===== config.mk =====
export PLATFORM = ihp-sg13g2
export DESIGN_NAME = hs_sync_fifo
export DESIGN_NICKNAME = d
export VERILOG_FILES = /design/src/rtl/hs_fifo_pkg.sv /design/src/rtl/hs_fifo_mem.sv /design/src/rtl/hs_sync_fifo.sv
export SDC_FILE = /design/constraint.sdc
export NUM_CORES = 1
export LEC_CHECK = 0
export ABC_CLOCK_PERIOD_IN_PS = 1280
export BUFFER_PORTS_ARGS = -buffer_cell sg13g2_buf_2
export CORE_MARGIN = 20
export CORE_UTILIZATION = 35
export CTS_CLUSTER_DIAMETER = 30
export DETAILED_ROUTE_END_ITERATION = 8
export HOLD_SLACK_MARGIN = 0.1
export PLACE_DENSITY_LB_ADDON = 0.05
export SKIP_CTS_REPAIR_TIMING = 1
export SKIP_LAST_GASP = 1
export SYNTH_ARGS = -nofsm -noshare
export SYNTH_HDL_FRONTEND = slang
export SYNTH_SLANG_ARGS = --single-unit

===== constraint.sdc =====
create_clock -name clk -period 1.28 [get_ports clk]
set_input_delay 0.064 -clock clk [delete_from_list [all_inputs] [get_ports clk]]
set_output_delay 0.064 -clock clk [all_outputs]
set_load 0.005 [all_outputs]

===== src/rtl/hs_fifo_pkg.sv =====
// Shared constants and elaboration-time helpers for the hs_sync_fifo family.
`timescale 1ns/1ps
package hs_fifo_pkg;

  localparam int DEF_WIDTH = 8;
  localparam int DEF_DEPTH = 16;

  // Ceiling log2 usable in parameter expressions; clog2(1) returns 0.
  function automatic int clog2(input int value);
    int bits;
    int rem;
    bits = 0;
    rem  = value - 1;
    while (rem > 0) begin
      bits++;
      rem = rem >> 1;
    end
    return bits;
  endfunction

endpackage


===== src/rtl/hs_fifo_mem.sv =====
// DEPTH x WIDTH storage with one synchronous write port and one asynchronous read port.
`timescale 1ns/1ps
module hs_fifo_mem
  import hs_fifo_pkg::*;
#(
  parameter int WIDTH = DEF_WIDTH,
  parameter int DEPTH = DEF_DEPTH,
  parameter int AW    = clog2(DEF_DEPTH)
) (
  input  logic             clk,
  input  logic             wr_en,
  input  logic [AW-1:0]    wr_addr,
  input  logic [WIDTH-1:0] wr_data,
  input  logic [AW-1:0]    rd_addr,
  output logic [WIDTH-1:0] rd_data
);

  logic [WIDTH-1:0] mem_q [DEPTH];

  // NOTE: the array has no reset; validity is tracked by the pointers, so
  // clearing it would only cost a reset net on every storage bit.
  always_ff @(posedge clk) begin
    if (wr_en) begin
      mem_q[wr_addr] <= wr_data;
    end
  end

  assign rd_data = mem_q[rd_addr];

endmodule


===== src/rtl/hs_sync_fifo.sv =====
// Single-clock first-word fall-through FIFO with level, watermark flags and sticky overflow.
`timescale 1ns/1ps
module hs_sync_fifo
  import hs_fifo_pkg::*;
#(
  parameter int WIDTH    = DEF_WIDTH,
  parameter int DEPTH    = DEF_DEPTH,
  parameter int AF_LEVEL = DEPTH - 2,
  parameter int AE_LEVEL = 2
) (
  input  logic                    clk,
  input  logic                    rstn,
  input  logic                    flush,
  input  logic                    s_valid,
  output logic                    s_ready,
  input  logic [WIDTH-1:0]        s_data,
  output logic                    m_valid,
  input  logic                    m_ready,
  output logic [WIDTH-1:0]        m_data,
  output logic [clog2(DEPTH):0]   level,
  output logic                    full,
  output logic                    empty,
  output logic                    almost_full,
  output logic                    almost_empty,
  output logic                    overflow_err
);

  localparam int AW = clog2(DEPTH);
  localparam int LW = AW + 1;

  logic [AW-1:0] wr_ptr_q, wr_ptr_d;
  logic [AW-1:0] rd_ptr_q, rd_ptr_d;
  logic [LW-1:0] level_q, level_d;
  logic          overflow_q, overflow_d;
  logic          push, pop, wr_en;

  // Every status output is a pure decode of registered occupancy.
  assign full         = (level_q == LW'(DEPTH));
  assign empty        = (level_q == '0);
  assign almost_full  = (level_q >= LW'(AF_LEVEL));
  assign almost_empty = (level_q <= LW'(AE_LEVEL));
  assign s_ready      = !full;
  assign m_valid      = !empty;
  assign level        = level_q;
  assign overflow_err = overflow_q;

  // NOTE: each signal gets its hold value first so no path leaves it
  // unassigned, which keeps this block purely combinational (no latches).
  always_comb begin
    push       = s_valid && s_ready;
    pop        = m_valid && m_ready;
    wr_en      = push && !flush;
    wr_ptr_d   = wr_ptr_q;
    rd_ptr_d   = rd_ptr_q;
    level_d    = level_q;
    overflow_d = overflow_q;
    if (flush) begin
      wr_ptr_d   = '0;
      rd_ptr_d   = '0;
      level_d    = '0;
      overflow_d = 1'b0;
    end else begin
      if (push) wr_ptr_d = wr_ptr_q + 1'b1;
      if (pop)  rd_ptr_d = rd_ptr_q + 1'b1;
      case ({push, pop})
        2'b10:   level_d = level_q + 1'b1;
        2'b01:   level_d = level_q - 1'b1;
        default: level_d = level_q;
      endcase
      if (s_valid && full) overflow_d = 1'b1;
    end
  end

  // NOTE: state registers use non-blocking assignments so every flop samples
  // the pre-edge values regardless of block evaluation order.
  always_ff @(posedge clk or negedge rstn) begin
    if (!rstn) begin
      wr_ptr_q   <= '0;
      rd_ptr_q   <= '0;
      level_q    <= '0;
      overflow_q <= 1'b0;
    end else begin
      wr_ptr_q   <= wr_ptr_d;
      rd_ptr_q   <= rd_ptr_d;
      level_q    <= level_d;
      overflow_q <= overflow_d;
    end
  end

  hs_fifo_mem #(
    .WIDTH (WIDTH),
    .DEPTH (DEPTH),
    .AW    (AW)
  ) u_mem (
    .clk     (clk),
    .wr_en   (wr_en),
    .wr_addr (wr_ptr_q),
    .wr_data (s_data),
    .rd_addr (rd_ptr_q),
    .rd_data (m_data)
  );

endmodule


== Word-level counts from Yosys, hierarchy flattened ==
Memory sizes are Yosys's and may differ from the RTL's.
Cells that the tools add are included.

* Bits in registers: 14
* Memory bits (writable): 128
* Word-level logic and storage cells: 36
* Memories: 1

{| class="wikitable"
|+ Memory list
! name !! depth !! bits a word !! rd ports !! clocked after memory_dff !! write ports !! line !! text
|-
| u_mem.mem_q || 16 || 8 || 1 || 0 || 1 || hs_fifo_mem.sv:18 || <nowiki>logic [WIDTH-1:0] mem_q [DEPTH];</nowiki>
|}

* $add $sub $neg: 4
* $lt $le $gt $ge: 2
* Equal/unequal tests: 3
* Muxes and demuxes: 10
* Reductions and logical operators: 12

{| class="wikitable"
|+ Operator list
! kind !! number
|-
| $mux 4 || 4
|-
| $pmux 5 s2 || 1
|-
| $add 4x1->4 const B || 2
|-
| $reduce_bool 2->1 || 3
|-
| $add 5x1->5 const B || 1
|-
| $eq 5x5->1 const B || 1
|-
| $ge 5x4->1 const B || 1
|-
| $le 5x2->1 const B || 1
|-
| $logic_not 5->1 || 1
|-
| $mux 5 || 1
|-
| $sub 5x1->5 const B || 1
|-
| $logic_and 1x1->1 || 4
|-
| $mux 1 || 4
|-
| $logic_not 1->1 || 3
|-
| $reduce_bool 3->1 || 1
|-
| $eq 2x1->1 const B || 1
|-
| $eq 2x2->1 const B || 1
|}

== Depth between registers and ports, before layout ==
Gate-level depths: netlist of the first run.

* Depth after elaboration: 6
* Mapped depth: 7
* Mapped depth without buffers: 4

== Modules after synthesis ==
A second synthesis of the first run with hierarchy kept.

* Cell total of the unflattened synthesis: 485
* Area total of the unflattened synthesis: 12484.3 um^2

{| class="wikitable"
|+ Modules (own cells, without submodules)
! module !! times used !! cells an instance !! area an instance (um^2) !! seq. area each (um^2)
|-
| hs_fifo_mem || 1 || 386 || 10922.1 || 6270.6
|-
| hs_sync_fifo || 1 || 99 || 1562.2 || 685.8
|}

== Worst setup path after synthesis of the first run ==
No wires, ideal clock.

* Path type: reg2reg
* Start point: register level_q[1], in the netlist level[1]
* End point: memory u_mem.mem_q[13][0] (netlist bit)
* Data arrival time: 1.010 ns
* Slack: 0.148 ns
* Stages on the path, launching flop included: 8
* Path buffers: 3
* Clock period less this slack: 1.132 ns
* Cell sequence: dfrbpq_1 > buf_8 > nor4_2 > a21oi_2 > buf_8 > nand3_1 > buf_8 > mux2_1

* Cells in the longest elaborated chain, start to end: 6

{| class="wikitable"
|+ RTL lines
! what !! line !! text
|-
| from (decl) || hs_sync_fifo.sv:33 || <nowiki>logic [LW-1:0] level_q, level_d;</nowiki>
|-
| from (signal assigned) || hs_sync_fifo.sv:85 || <nowiki>level_q <= level_d;</nowiki>
|-
| $eq 5x5->1 || hs_sync_fifo.sv:38 || <nowiki>assign full = (level_q == LW'(DEPTH));</nowiki>
|-
| $logic_not 1->1 || hs_sync_fifo.sv:42 || <nowiki>assign s_ready = !full;</nowiki>
|-
| $logic_and 1x1->1 || hs_sync_fifo.sv:50 || <nowiki>push = s_valid && s_ready;</nowiki>
|-
| $logic_and 1x1->1 || hs_sync_fifo.sv:52 || <nowiki>wr_en = push && !flush;</nowiki>
|-
| $mux 1 || hs_fifo_mem.sv:23 || <nowiki>if (wr_en) begin</nowiki>
|-
| $mux 1 (implied by the code) || hs_fifo_mem.sv:24 || <nowiki>mem_q[wr_addr] <= wr_data;</nowiki>
|-
| to (decl) || hs_fifo_mem.sv:18 ||
|}

Every way passes these cells.

== Worst setup path after layout of the first run ==
* Start point: register rd_ptr_q[1]
* End point: output port m_data[1]

* Cells in the longest elaborated chain, start to end: 1

{| class="wikitable"
|+ RTL lines
! what !! line !! text
|-
| from (decl) || hs_sync_fifo.sv:32 || <nowiki>logic [AW-1:0] rd_ptr_q, rd_ptr_d;</nowiki>
|-
| from (signal assigned) || hs_sync_fifo.sv:84 || <nowiki>rd_ptr_q <= rd_ptr_d;</nowiki>
|-
| $mem_v2 16x8 || n/a ||
|-
| to (decl) || hs_sync_fifo.sv:19 || <nowiki>output logic [WIDTH-1:0] m_data,</nowiki>
|}

Every way passes these cells.

==> flow_metrics.tcl, run 1 <==
set metrics [dict create \
    ctsRootBufferMaster "buf_8" \
    critPathMaxFanout 6 \
    via_per_inst 5.729 \
    initial_utilization_pct 36.13 \
    finalSetupViolations 8 \
    track_usage_pct 6.503 \
    routedLengthmetal2_mm 13.49 \
    pin_count 33 \
    grt_pass1_vias 5114 \
    routedWlPerCell_um 31.59 \
    fin_cells 812 \
    synthCells 529 \
    maxSlewHeadroom_pct 87.77 \
    timing.final.crit_share_pct 109.4 \
    r2r_cells 7 \
    final_max_slew_viol_count 0 \
    numCtsBuffers 49 \
    core-area_um2 35210 \
    routabilityCongestion 0.4939 \
    dr_wl_metal4_um 506 \
    drive_gt1_share_pct 18.72 \
    cts_max_level 5 \
    rsz0062_at_grt "true" \
    cp.arrival_ns 1.34 \
    hpwl_mm 18.55 \
    status "finished with violations" \
    die_area_um2 53190 \
    finalHoldViolCount 0 \
    clock-sinks 142 \
    overflow 0 \
    io_buffers 32 \
    dp_cells 715 \
    die_height_um 230.6 \
    totalWireLength_mm 25.65 \
    nWellTaps 0 \
    post-route-util_pct 46.39 \
    crit_end "m_data[1]" \
    cts_tree "done" \
    first_iter_violations 199 \
    fin_crit_ns 1.400 \
    dr.pass1.iters 4 \
    die_w_um 230.6 \
    critPathKind "reg2out" \
    peakVddDrop_mv 17.92 \
    route.vias.total 4652 \
    power_density_nw_per_um2 788.5 \
    antenna_found_initial 0 \
    tightest_slew_ns 0.3066 \
    startpoint "rd_ptr_q[1]" \
    clkSlewWorstSetupHoldPaths_ns 0.02 \
    fin_tns_setup_ns -0.6655 \
    ys.flop_type "dfrbpq_1" \
    violations "fanout limit, setup timing" \
    drcViolationCount 0 \
    hp-class "reg2reg" \
    fmaxAchievable_mhz 714.3 \
    synth_top_area_cell "dfrbpq_1" \
    ys_types 32 \
    finalClockSkew_ns 0.005449 \
    yosysWarnings 1 \
    cp-end-kind "primary output" \
    finalPower_mw 12.88 \
    grt_max_degree 17 \
    p_leak_nw 1292 \
    wl_metal3_mm 11.65 \
    fanout_violations 1 \
    synth_top_area_share_pct 54.69 \
    r2r_setup_slack_ns 0.06 \
    rr_endpoint "u_mem.mem_q[5][6]" \
    antenna_cells 0 \
    clk_latency_ns 0.37 \
    rows 49 \
    clock_path_buffers 3 \
    reg2reg_from "level[0]" \
    area_growth_pct 28.42 \
    ys_seq_area_share_pct 54.69 \
    critPathRequiredTime_ns 1.22 \
    startpoint_type "flip-flop" \
    antenna_left 0 \
    synth_seq_cells 142 \
    grt_pass1_wl_mm 38.56 \
    maxCapViolCount 0 \
    syn_avg_cell_area_um2 24.04 \
    synthTopCellsByArea "dfrbpq_1 55%, mux2_1 21%, mux4_1 7.2%" \
    nets 813 \
    layout_setup_ws_ns -0.1199 \
    syn_area_um2 12720 \
]
==> power breakdown <==
group	internal, mW	switching, mW
Combinational	0.562	0.395
Sequential	6.45	0.119
Clock	3.73	1.62
Total	10.7	2.13
==> area by class of cell <==
type	count	area [µm²]
Fill cell	2009	18870
Sequential cell	142	6962
Multi-Input combinational cell	318	5122
Timing Repair Buffer	150	1680
Clock buffer	49	1504
Tie cell	128	929.0
Clock inverter	14	76.20
Inverter	11	59.88
==> placed cells by master, fill, tap and decap left out, drive strengths merged, types with 5 or more instances in the layout <==
cell type and instances:
buf 187, mux2 150, dfrbpq 142, tiehi 128
nor2 30, inv 25, mux4 24, o21ai 17
nand3 13, dlygate4sd3 12, a21oi 11, nand2 11
nor2b 7, xnor2 7, nand4 6, nand2b 6
nor4 6, and4 5
==> sequential cells by signal, indices dropped and copies added (netlist names) <==
register / count
overflow_err: 1
level: 5
rd_ptr_q: 4
wr_ptr_q: 4
u_mem.mem_q: 128
==> kinds of logic after synthesis <==
kind of cell    synth area share (%)
mux                            28.59
flops                          54.69
simple gates                   7.632
buf+inv                        5.635
compound gates                 2.595
xor+xnor                      0.7989
other cells                  0.05706
==> critical path, cell delays in order, from the launching register on <==
cell and delay (ns):
dfrbpq_2 0.24, buf_8 0.12, mux4_1 0.25, a22oi_1 0.10, nand3_1 0.14, buf_2 0.12
==> how the worst min path moves through the flow <==
stage / startpoint / end / slack [ns] / cells after the start
after floorplan: rstn / level[0] / 0.16 / 0
after global placement: overflow_err / overflow_err / 0.28 / 2
after detailed placement: overflow_err / overflow_err / 0.28 / 2
after CTS: s_data[5] / u_mem.mem_q[7][5] / -0.11 / 2
after global routing: s_data[5] / u_mem.mem_q[7][5] / 0.28 / 3
final: overflow_err / overflow_err / 0.29 / 2
==> per-stage QoR <==
step / cell area [µm²] / hold slack, ns / setup slack, ns
floorplan: 13640 / 0.1610 / 0.1476
global placement: 14130 / 0.2776 / -0.1267
detailed placement: 14130 / 0.2844 / -0.1732
CTS: 15710 / -0.1114 / -0.3201
global route: 16330 / 0.2771 / -0.2288
finish: 16330 / 0.2853 / -0.1199
==> synthesized netlist by cell type, types with 3 or more instances <==
| library cell | count |
|---|---|
| buf_2 | 12 |
| or3_1 | 3 |
| buf_8 | 10 |
| nor3_1 | 4 |
| a21oi_1 | 10 |
| and2_1 | 3 |
| a22oi_1 | 4 |
| o21ai_1 | 17 |
| and4_1 | 5 |
| nor4_1 | 4 |
| buf_4 | 8 |
| buf_1 | 27 |
| mux4_1 | 24 |
| inv_1 | 11 |
| nand4_1 | 6 |
| nand2_1 | 11 |
| nor2b_1 | 7 |
| and3_1 | 4 |
| xnor2_1 | 7 |
| dfrbpq_1 | 142 |
| nand2b_1 | 6 |
| nand3_1 | 13 |
| nor2_1 | 30 |
| mux2_1 | 150 |
==> metal layers <==
| layer | share of wire (%) | global-route usage, % | up-vias |
|---|---|---|---|
| Metal1 | - | - | 2468 |
| Metal2 | 53 | 15.71 | 2118 |
| Metal3 | 45 | 10.74 | 66 |
| Metal4 | 2.0 | 0.08138 | 0 |
| Metal5 | 0 | 0 | - |
Power figures use the tool's default switching activity.
==> inputs of run 2 (changes only) <==
--- a/config.mk
+++ b/config.mk
@@ -5,7 +5,7 @@
 export SDC_FILE = /design/constraint.sdc
 export NUM_CORES = 1
 export LEC_CHECK = 0
-export ABC_CLOCK_PERIOD_IN_PS = 1280
+export ABC_CLOCK_PERIOD_IN_PS = 1700
 export BUFFER_PORTS_ARGS = -buffer_cell sg13g2_buf_2
 export CORE_MARGIN = 20
 export CORE_UTILIZATION = 35
@@ -14,7 +14,6 @@
 export HOLD_SLACK_MARGIN = 0.1
 export PLACE_DENSITY_LB_ADDON = 0.05
 export SKIP_CTS_REPAIR_TIMING = 1
-export SKIP_LAST_GASP = 1
 export SYNTH_ARGS = -nofsm -noshare
 export SYNTH_HDL_FRONTEND = slang
 export SYNTH_SLANG_ARGS = --single-unit
==> constraint.sdc (replaced) <==
create_clock -name clk -period 1.7 [get_ports clk]
set_input_delay 0.085 -clock clk [delete_from_list [all_inputs] [get_ports clk]]
set_output_delay 0.085 -clock clk [all_outputs]
set_load 0.005 [all_outputs]
==> run 2 against run 1 <==
  * Die area unchanged
  * Worst hold slack got worse by 0.031 ns
  * Global-route usage fell by 0.25 points
  * Setup slack better by 0.25 ns
  * Cell count down 5.3%
  * Clock skew about the same
  * Sequential cell count unchanged
  * Register-to-register slack improved by 0.07 ns
  * Sequential power shrank 25%
  * The run ends with fanout limit unresolved
==> flow_metrics.tcl, run 2 (synthesis gave the netlist of run 1 again) <==
set metrics [dict create \
    via_per_inst 5.847 \
    cp.arrival_ns 1.82 \
    p_int_mw 8.053 \
    totalWireLength_mm 24.44 \
    violations "fanout limit" \
    nWellTaps 0 \
    largest_reg_flops 128 \
    power_density_nw_per_um2 618.1 \
    grt_pass1_wl_mm 37.09 \
    die_area_um2 53190 \
    fin_crit_ns 1.574 \
    seqPwrFrac_pct 51.3 \
    startpoint_type "flip-flop" \
    route.vias.total 4496 \
    die_w_um 230.6 \
    timing.final.crit_share_pct 92.61 \
    nets 770 \
    maxCapViolCount 0 \
    routabilityCongestion 0.4962 \
    overflow 0 \
    drcViolationCount 0 \
    grt_pass1_vias 4980 \
    initial_utilization_pct 36.13 \
    rows 49 \
    fillers 2035 \
    antenna_cells 0 \
    first_iter_violations 123 \
    track_usage_pct 6.256 \
    fanout_violations 1 \
    fmaxAchievable_mhz 635.2 \
    clock-sinks 142 \
    numCtsBuffers 49 \
    wl_metal3_mm 11.44 \
    dr.pass1.iters 5 \
    hpwl_mm 17.49 \
    cts_max_level 5 \
    routedLengthmetal2_mm 12.85 \
    area_growth_pct 22.72 \
    die_height_um 230.6 \
    drive_gt1_share_pct 13.39 \
    antenna_found_initial 0 \
    clk_latency_ns 0.37 \
    pin_count 33 \
    cp-end-kind "flip-flop" \
    clkSlewWorstSetupHoldPaths_ns 0.03 \
    p_leak_nw 1329 \
    finalSetupViolations 0 \
    status "finished with violations" \
    critPathKind "reg2reg" \
    hp-class "in2reg" \
    ctsRootBufferMaster "buf_8" \
    peakVddDrop_mv 4.160 \
    finalClockSkew_ns 0.005733 \
    clock_path_buffers 3 \
    fin_hold_ws_ns 0.2547 \
    regArea_um2 6958 \
    critPathRequiredTime_ns 1.95 \
    final_cell_mix "150 x mux2_1, 141 x dfrbpq_1, 128 x tiehi" \
    dr_wl_metal4_um 133 \
    netSwitchingFraction_pct 16.51 \
    cts_tree "done" \
    grt_max_degree 17 \
    antenna_left 0 \
    finalHoldViolCount 0 \
    io_buffers 32 \
    top_register "u_mem.mem_q" \
    pwr-share-clk_pct 41.8 \
    final_max_slew_viol_count 0 \
    routedWlPerCell_um 31.78 \
    maxSlewHeadroom_pct 67.34 \
    highest_layer "Metal5" \
    critPathMaxFanout 8 \
    pwr-share-comb_pct 6.9 \
    post-route-util_pct 44.34 \
    core-area_um2 35210 \
    multi_input_area_um2 5039 \
    rsz0062_at_grt "false" \
    final_common_cell "mux2_1" \
    p_switching_mw 1.593 \
    tightest_slew_ns 0.8189 \
]
## run 2: cell types whose count changed in the layout (fill, tap and decap cells not counted), sizes merged
cell | before | now
buf | 187 | 144
## run 2: per-layer routing
metal	global-route usage, %	up-vias
Metal1	-	2370
Metal2	14.99	2084
Metal3	10.49	38
Metal4	0	4
Metal5	0	-
## run 2: critical path, stage by stage, from the launching register on
cell and delay (ns):
dfrbpq_1 0.24, nor4_2 0.10, a21oi_2 0.09, buf_2 0.14, buf_1 0.16, and3_1 0.46
mux2_1 0.26
## run 2: cell type report
type	instances	area share, %
flip-flops and latches	142	44.58
repair buffers	107	6.684
clock buffers	49	9.636
inverters	11	0.3836
multi-input cells	318	32.28
clock inverters	14	0.4882
tie cells	128	5.951
## run 2: per-stage QoR
| step | area [µm²] | worst slack (ns) | power [mW] | setup TNS [ns] | instances |
|---|---|---|---|---|---|
| floorplan | 13640 | 0.5676 | 5.436 | 0 | 656 |
| global placement | 13760 | -0.08635 | 5.630 | -1.150 | 690 |
| detailed placement | 13760 | -0.1295 | 5.635 | -1.743 | 690 |
| CTS | 15340 | -0.1377 | 9.690 | -1.893 | 753 |
| global route | 15610 | 0.03198 | 9.956 | 0 | 769 |
| finish | 15610 | 0.1257 | 9.648 | 0 | 769 |
## run 2: path summary, 6_finish.rpt
path / slack [ns] / depth (start not counted) / startpoint / end
max in group asynchronous: 1.04 / 3 / rstn / rd_ptr_q[2]
setup reg to reg: 0.13 / 6 / level[0] / u_mem.mem_q[0][6]
hold / removal: 0.25 / 3 / flush / wr_ptr_q[1]
min in group asynchronous: 0.32 / 2 / rstn / level[1]
hold reg to reg: 0.29 / 2 / overflow_err / overflow_err
setup / recovery: 0.13 / 6 / level[0] / u_mem.mem_q[0][6]
## run 2: power by group through the flow
stage | clock [mW] | sequential (mW) | combinational, mW
floorplan | 0 | 4.94 | 0.492
global placement | 0 | 4.98 | 0.648
detailed placement | 0 | 4.99 | 0.648
CTS | 4.08 | 4.95 | 0.655
global route | 4.25 | 4.97 | 0.735
finish | 4.04 | 4.95 | 0.664
==> inputs of run 3 (changes only) <==
--- a/config.mk
+++ b/config.mk
@@ -7,6 +7,8 @@
 export LEC_CHECK = 0
 export ABC_CLOCK_PERIOD_IN_PS = 1700
 export BUFFER_PORTS_ARGS = -buffer_cell sg13g2_buf_2
+export CELL_PAD_IN_SITES_DETAIL_PLACEMENT = 1
+export CELL_PAD_IN_SITES_GLOBAL_PLACEMENT = 2
 export CORE_MARGIN = 20
 export CORE_UTILIZATION = 35
 export CTS_CLUSTER_DIAMETER = 30
==> run 3 against run 2 <==
  * The run still ends with fanout limit unresolved
  * Clock power about the same
  * Global-route usage up 0.41 points
  * Via count up 2.8%
  * Sequential power about the same
  * Count of clock-buffer cells in the layout unchanged
  * Utilization up 0.36 points
  * Sequential cell count unchanged
  * Worst hold slack better by 0.025 ns
  * Sequential share of layout area down 0.34 points
  * Register-to-register slack better by 0.03 ns
  * Non-clock buffer count up 16
  * Design area up 0.80%
==> flow_metrics.tcl, run 3 (synthesis gave the netlist of run 1 again) <==
set metrics [dict create \
    rows 49 \
    timing.final.crit_share_pct 91.37 \
    top_register "u_mem.mem_q" \
    grt_pass1_vias 5134 \
    via_per_inst 5.888 \
    cts_max_level 5 \
    cp-end-kind "primary output" \
    antenna_cells 0 \
    nWellTaps 0 \
    die_area_um2 53190 \
    final_cell_mix "150 x mux2_1, 140 x dfrbpq_1, 128 x tiehi" \
    routabilityCongestion 0.4905 \
    finalSetupViolations 0 \
    rr_endpoint "u_mem.mem_q[7][6]" \
    clkSlewWorstSetupHoldPaths_ns 0.03 \
    power_density_nw_per_um2 615.4 \
    maxCapViolCount 0 \
    layout_setup_ws_ns 0.1467 \
    finalClockSkew_ns 0.009106 \
    final_max_slew_viol_count 0 \
    min-delay-start "overflow_err" \
    grt_pass1_wl_mm 39.66 \
    cp.arrival_ns 1.47 \
    numCtsBuffers 49 \
    status "finished with violations" \
    fin_crit_ns 1.553 \
    startpoint_type "flip-flop" \
    critPathKind "reg2out" \
    totalWireLength_mm 26.16 \
    routedLengthmetal2_mm 14.06 \
    pre_cts_ws_ns -0.02211 \
    peakVddDrop_mv 12.20 \
    clock_path_buffers 3 \
    r2r_setup_slack_ns 0.16 \
    layout.cell_area.non_filler_um2 15730 \
    fmaxAchievable_mhz 643.8 \
    hold_depth 2 \
    finalPower_mw 9.683 \
    dp_cells 706 \
    finalHoldViolCount 0 \
    core-area_um2 35210 \
    io_buffers 32 \
    track_usage_pct 6.662 \
    nets 786 \
    final_common_cell "mux2_1" \
    placedInstanceArea_um2 13880 \
    violations "fanout limit" \
    dr.pass1.iters 4 \
    clock-sinks 142 \
    maxSlewHeadroom_pct 65.92 \
    cts_tree "done" \
    die_height_um 230.6 \
    fanout_violations 1 \
    first_iter_violations 178 \
    dr_wl_metal4_um 206 \
    routedWlPerCell_um 33.32 \
    rsz0062_at_grt "true" \
    antenna_found_initial 0 \
    overflow 0 \
    area_growth_pct 23.71 \
    route.vias.total 4622 \
    initial_utilization_pct 36.13 \
    hpwl_mm 19.02 \
    p_leak_nw 1260 \
    tightest_slew_ns 0.8544 \
    wl_metal3_mm 11.90 \
    critPathRequiredTime_ns 1.62 \
    r2r_cells 6 \
    antenna_left 0 \
    grt_max_degree 17 \
    drive_gt1_share_pct 13.12 \
    die_w_um 230.6 \
    post-route-util_pct 44.69 \
    reg2reg_from "wr_ptr_q[2]" \
    clk_latency_ns 0.37 \
    drcViolationCount 0 \
    ctsRootBufferMaster "buf_8" \
    hp-class "reg2reg" \
    pin_count 33 \
    fin_cells 785 \
    hold_end "overflow_err" \
    critPathMaxFanout 7 \
    largest_reg_flops 128 \
]
## run 3: layer usage
layer	vias to the layer above	part of all wire [%]	GRT usage (%)
Metal3	43	45	10.92
Metal2	2178	54	16.26
Metal5	-	0	0
Metal4	0	0.79	0.03255
Metal1	2401	-	-
## run 3: power breakdown
| group | total (mW) | internal (mW) | switching, mW |
|---|---|---|---|
| Combinational | 0.693 | 0.391 | 0.301 |
| Clock | 4.05 | 2.81 | 1.24 |
| Sequential | 4.94 | 4.86 | 0.0825 |
| Total | 9.68 | 8.06 | 1.62 |
## run 3: cell type report
class	count	area [µm²]
inverters	11	59.88
fillers	2239	19470
flip-flops and latches	142	6960
clock buffers	49	1504
repair buffers	123	1165
tie cells	128	929.0
multi-input cells	318	5040
clock inverters	14	76.20
## run 3: worst max-delay path, stage by stage (launching register included)
cell,delay [ns]
dfrbpq_1,0.29
buf_2,0.20
buf_1,0.20
mux4_1,0.17
nand3_1,0.05
nand3_1,0.09
buf_2,0.10
## run 3: worst max-delay path by stage
stage / from / endpoint / slack [ns] / cells after the start
floorplan: level[1] / u_mem.mem_q[13][0] / 0.57 / 7
finish: rd_ptr_q[3] / m_data[1] / 0.15 / 6
CTS: wr_ptr_q[2] / u_mem.mem_q[6][2] / -0.04 / 5
detailed placement: wr_ptr_q[2] / u_mem.mem_q[6][5] / -0.02 / 5
global placement: level[0] / u_mem.mem_q[12][6] / 0.005 / 7
global route: rd_ptr_q[3] / m_data[3] / -0.00007 / 6
## run 3: metrics by stage
step | setup TNS (ns) | hold WS [ns]
finish | 0 | 0.2797
global route | -0.00006661 | 0.2792
CTS | -0.3398 | -0.1081
detailed placement | -0.1197 | 0.2775
global placement | 0 | 0.2767
floorplan | 0 | 0.1820
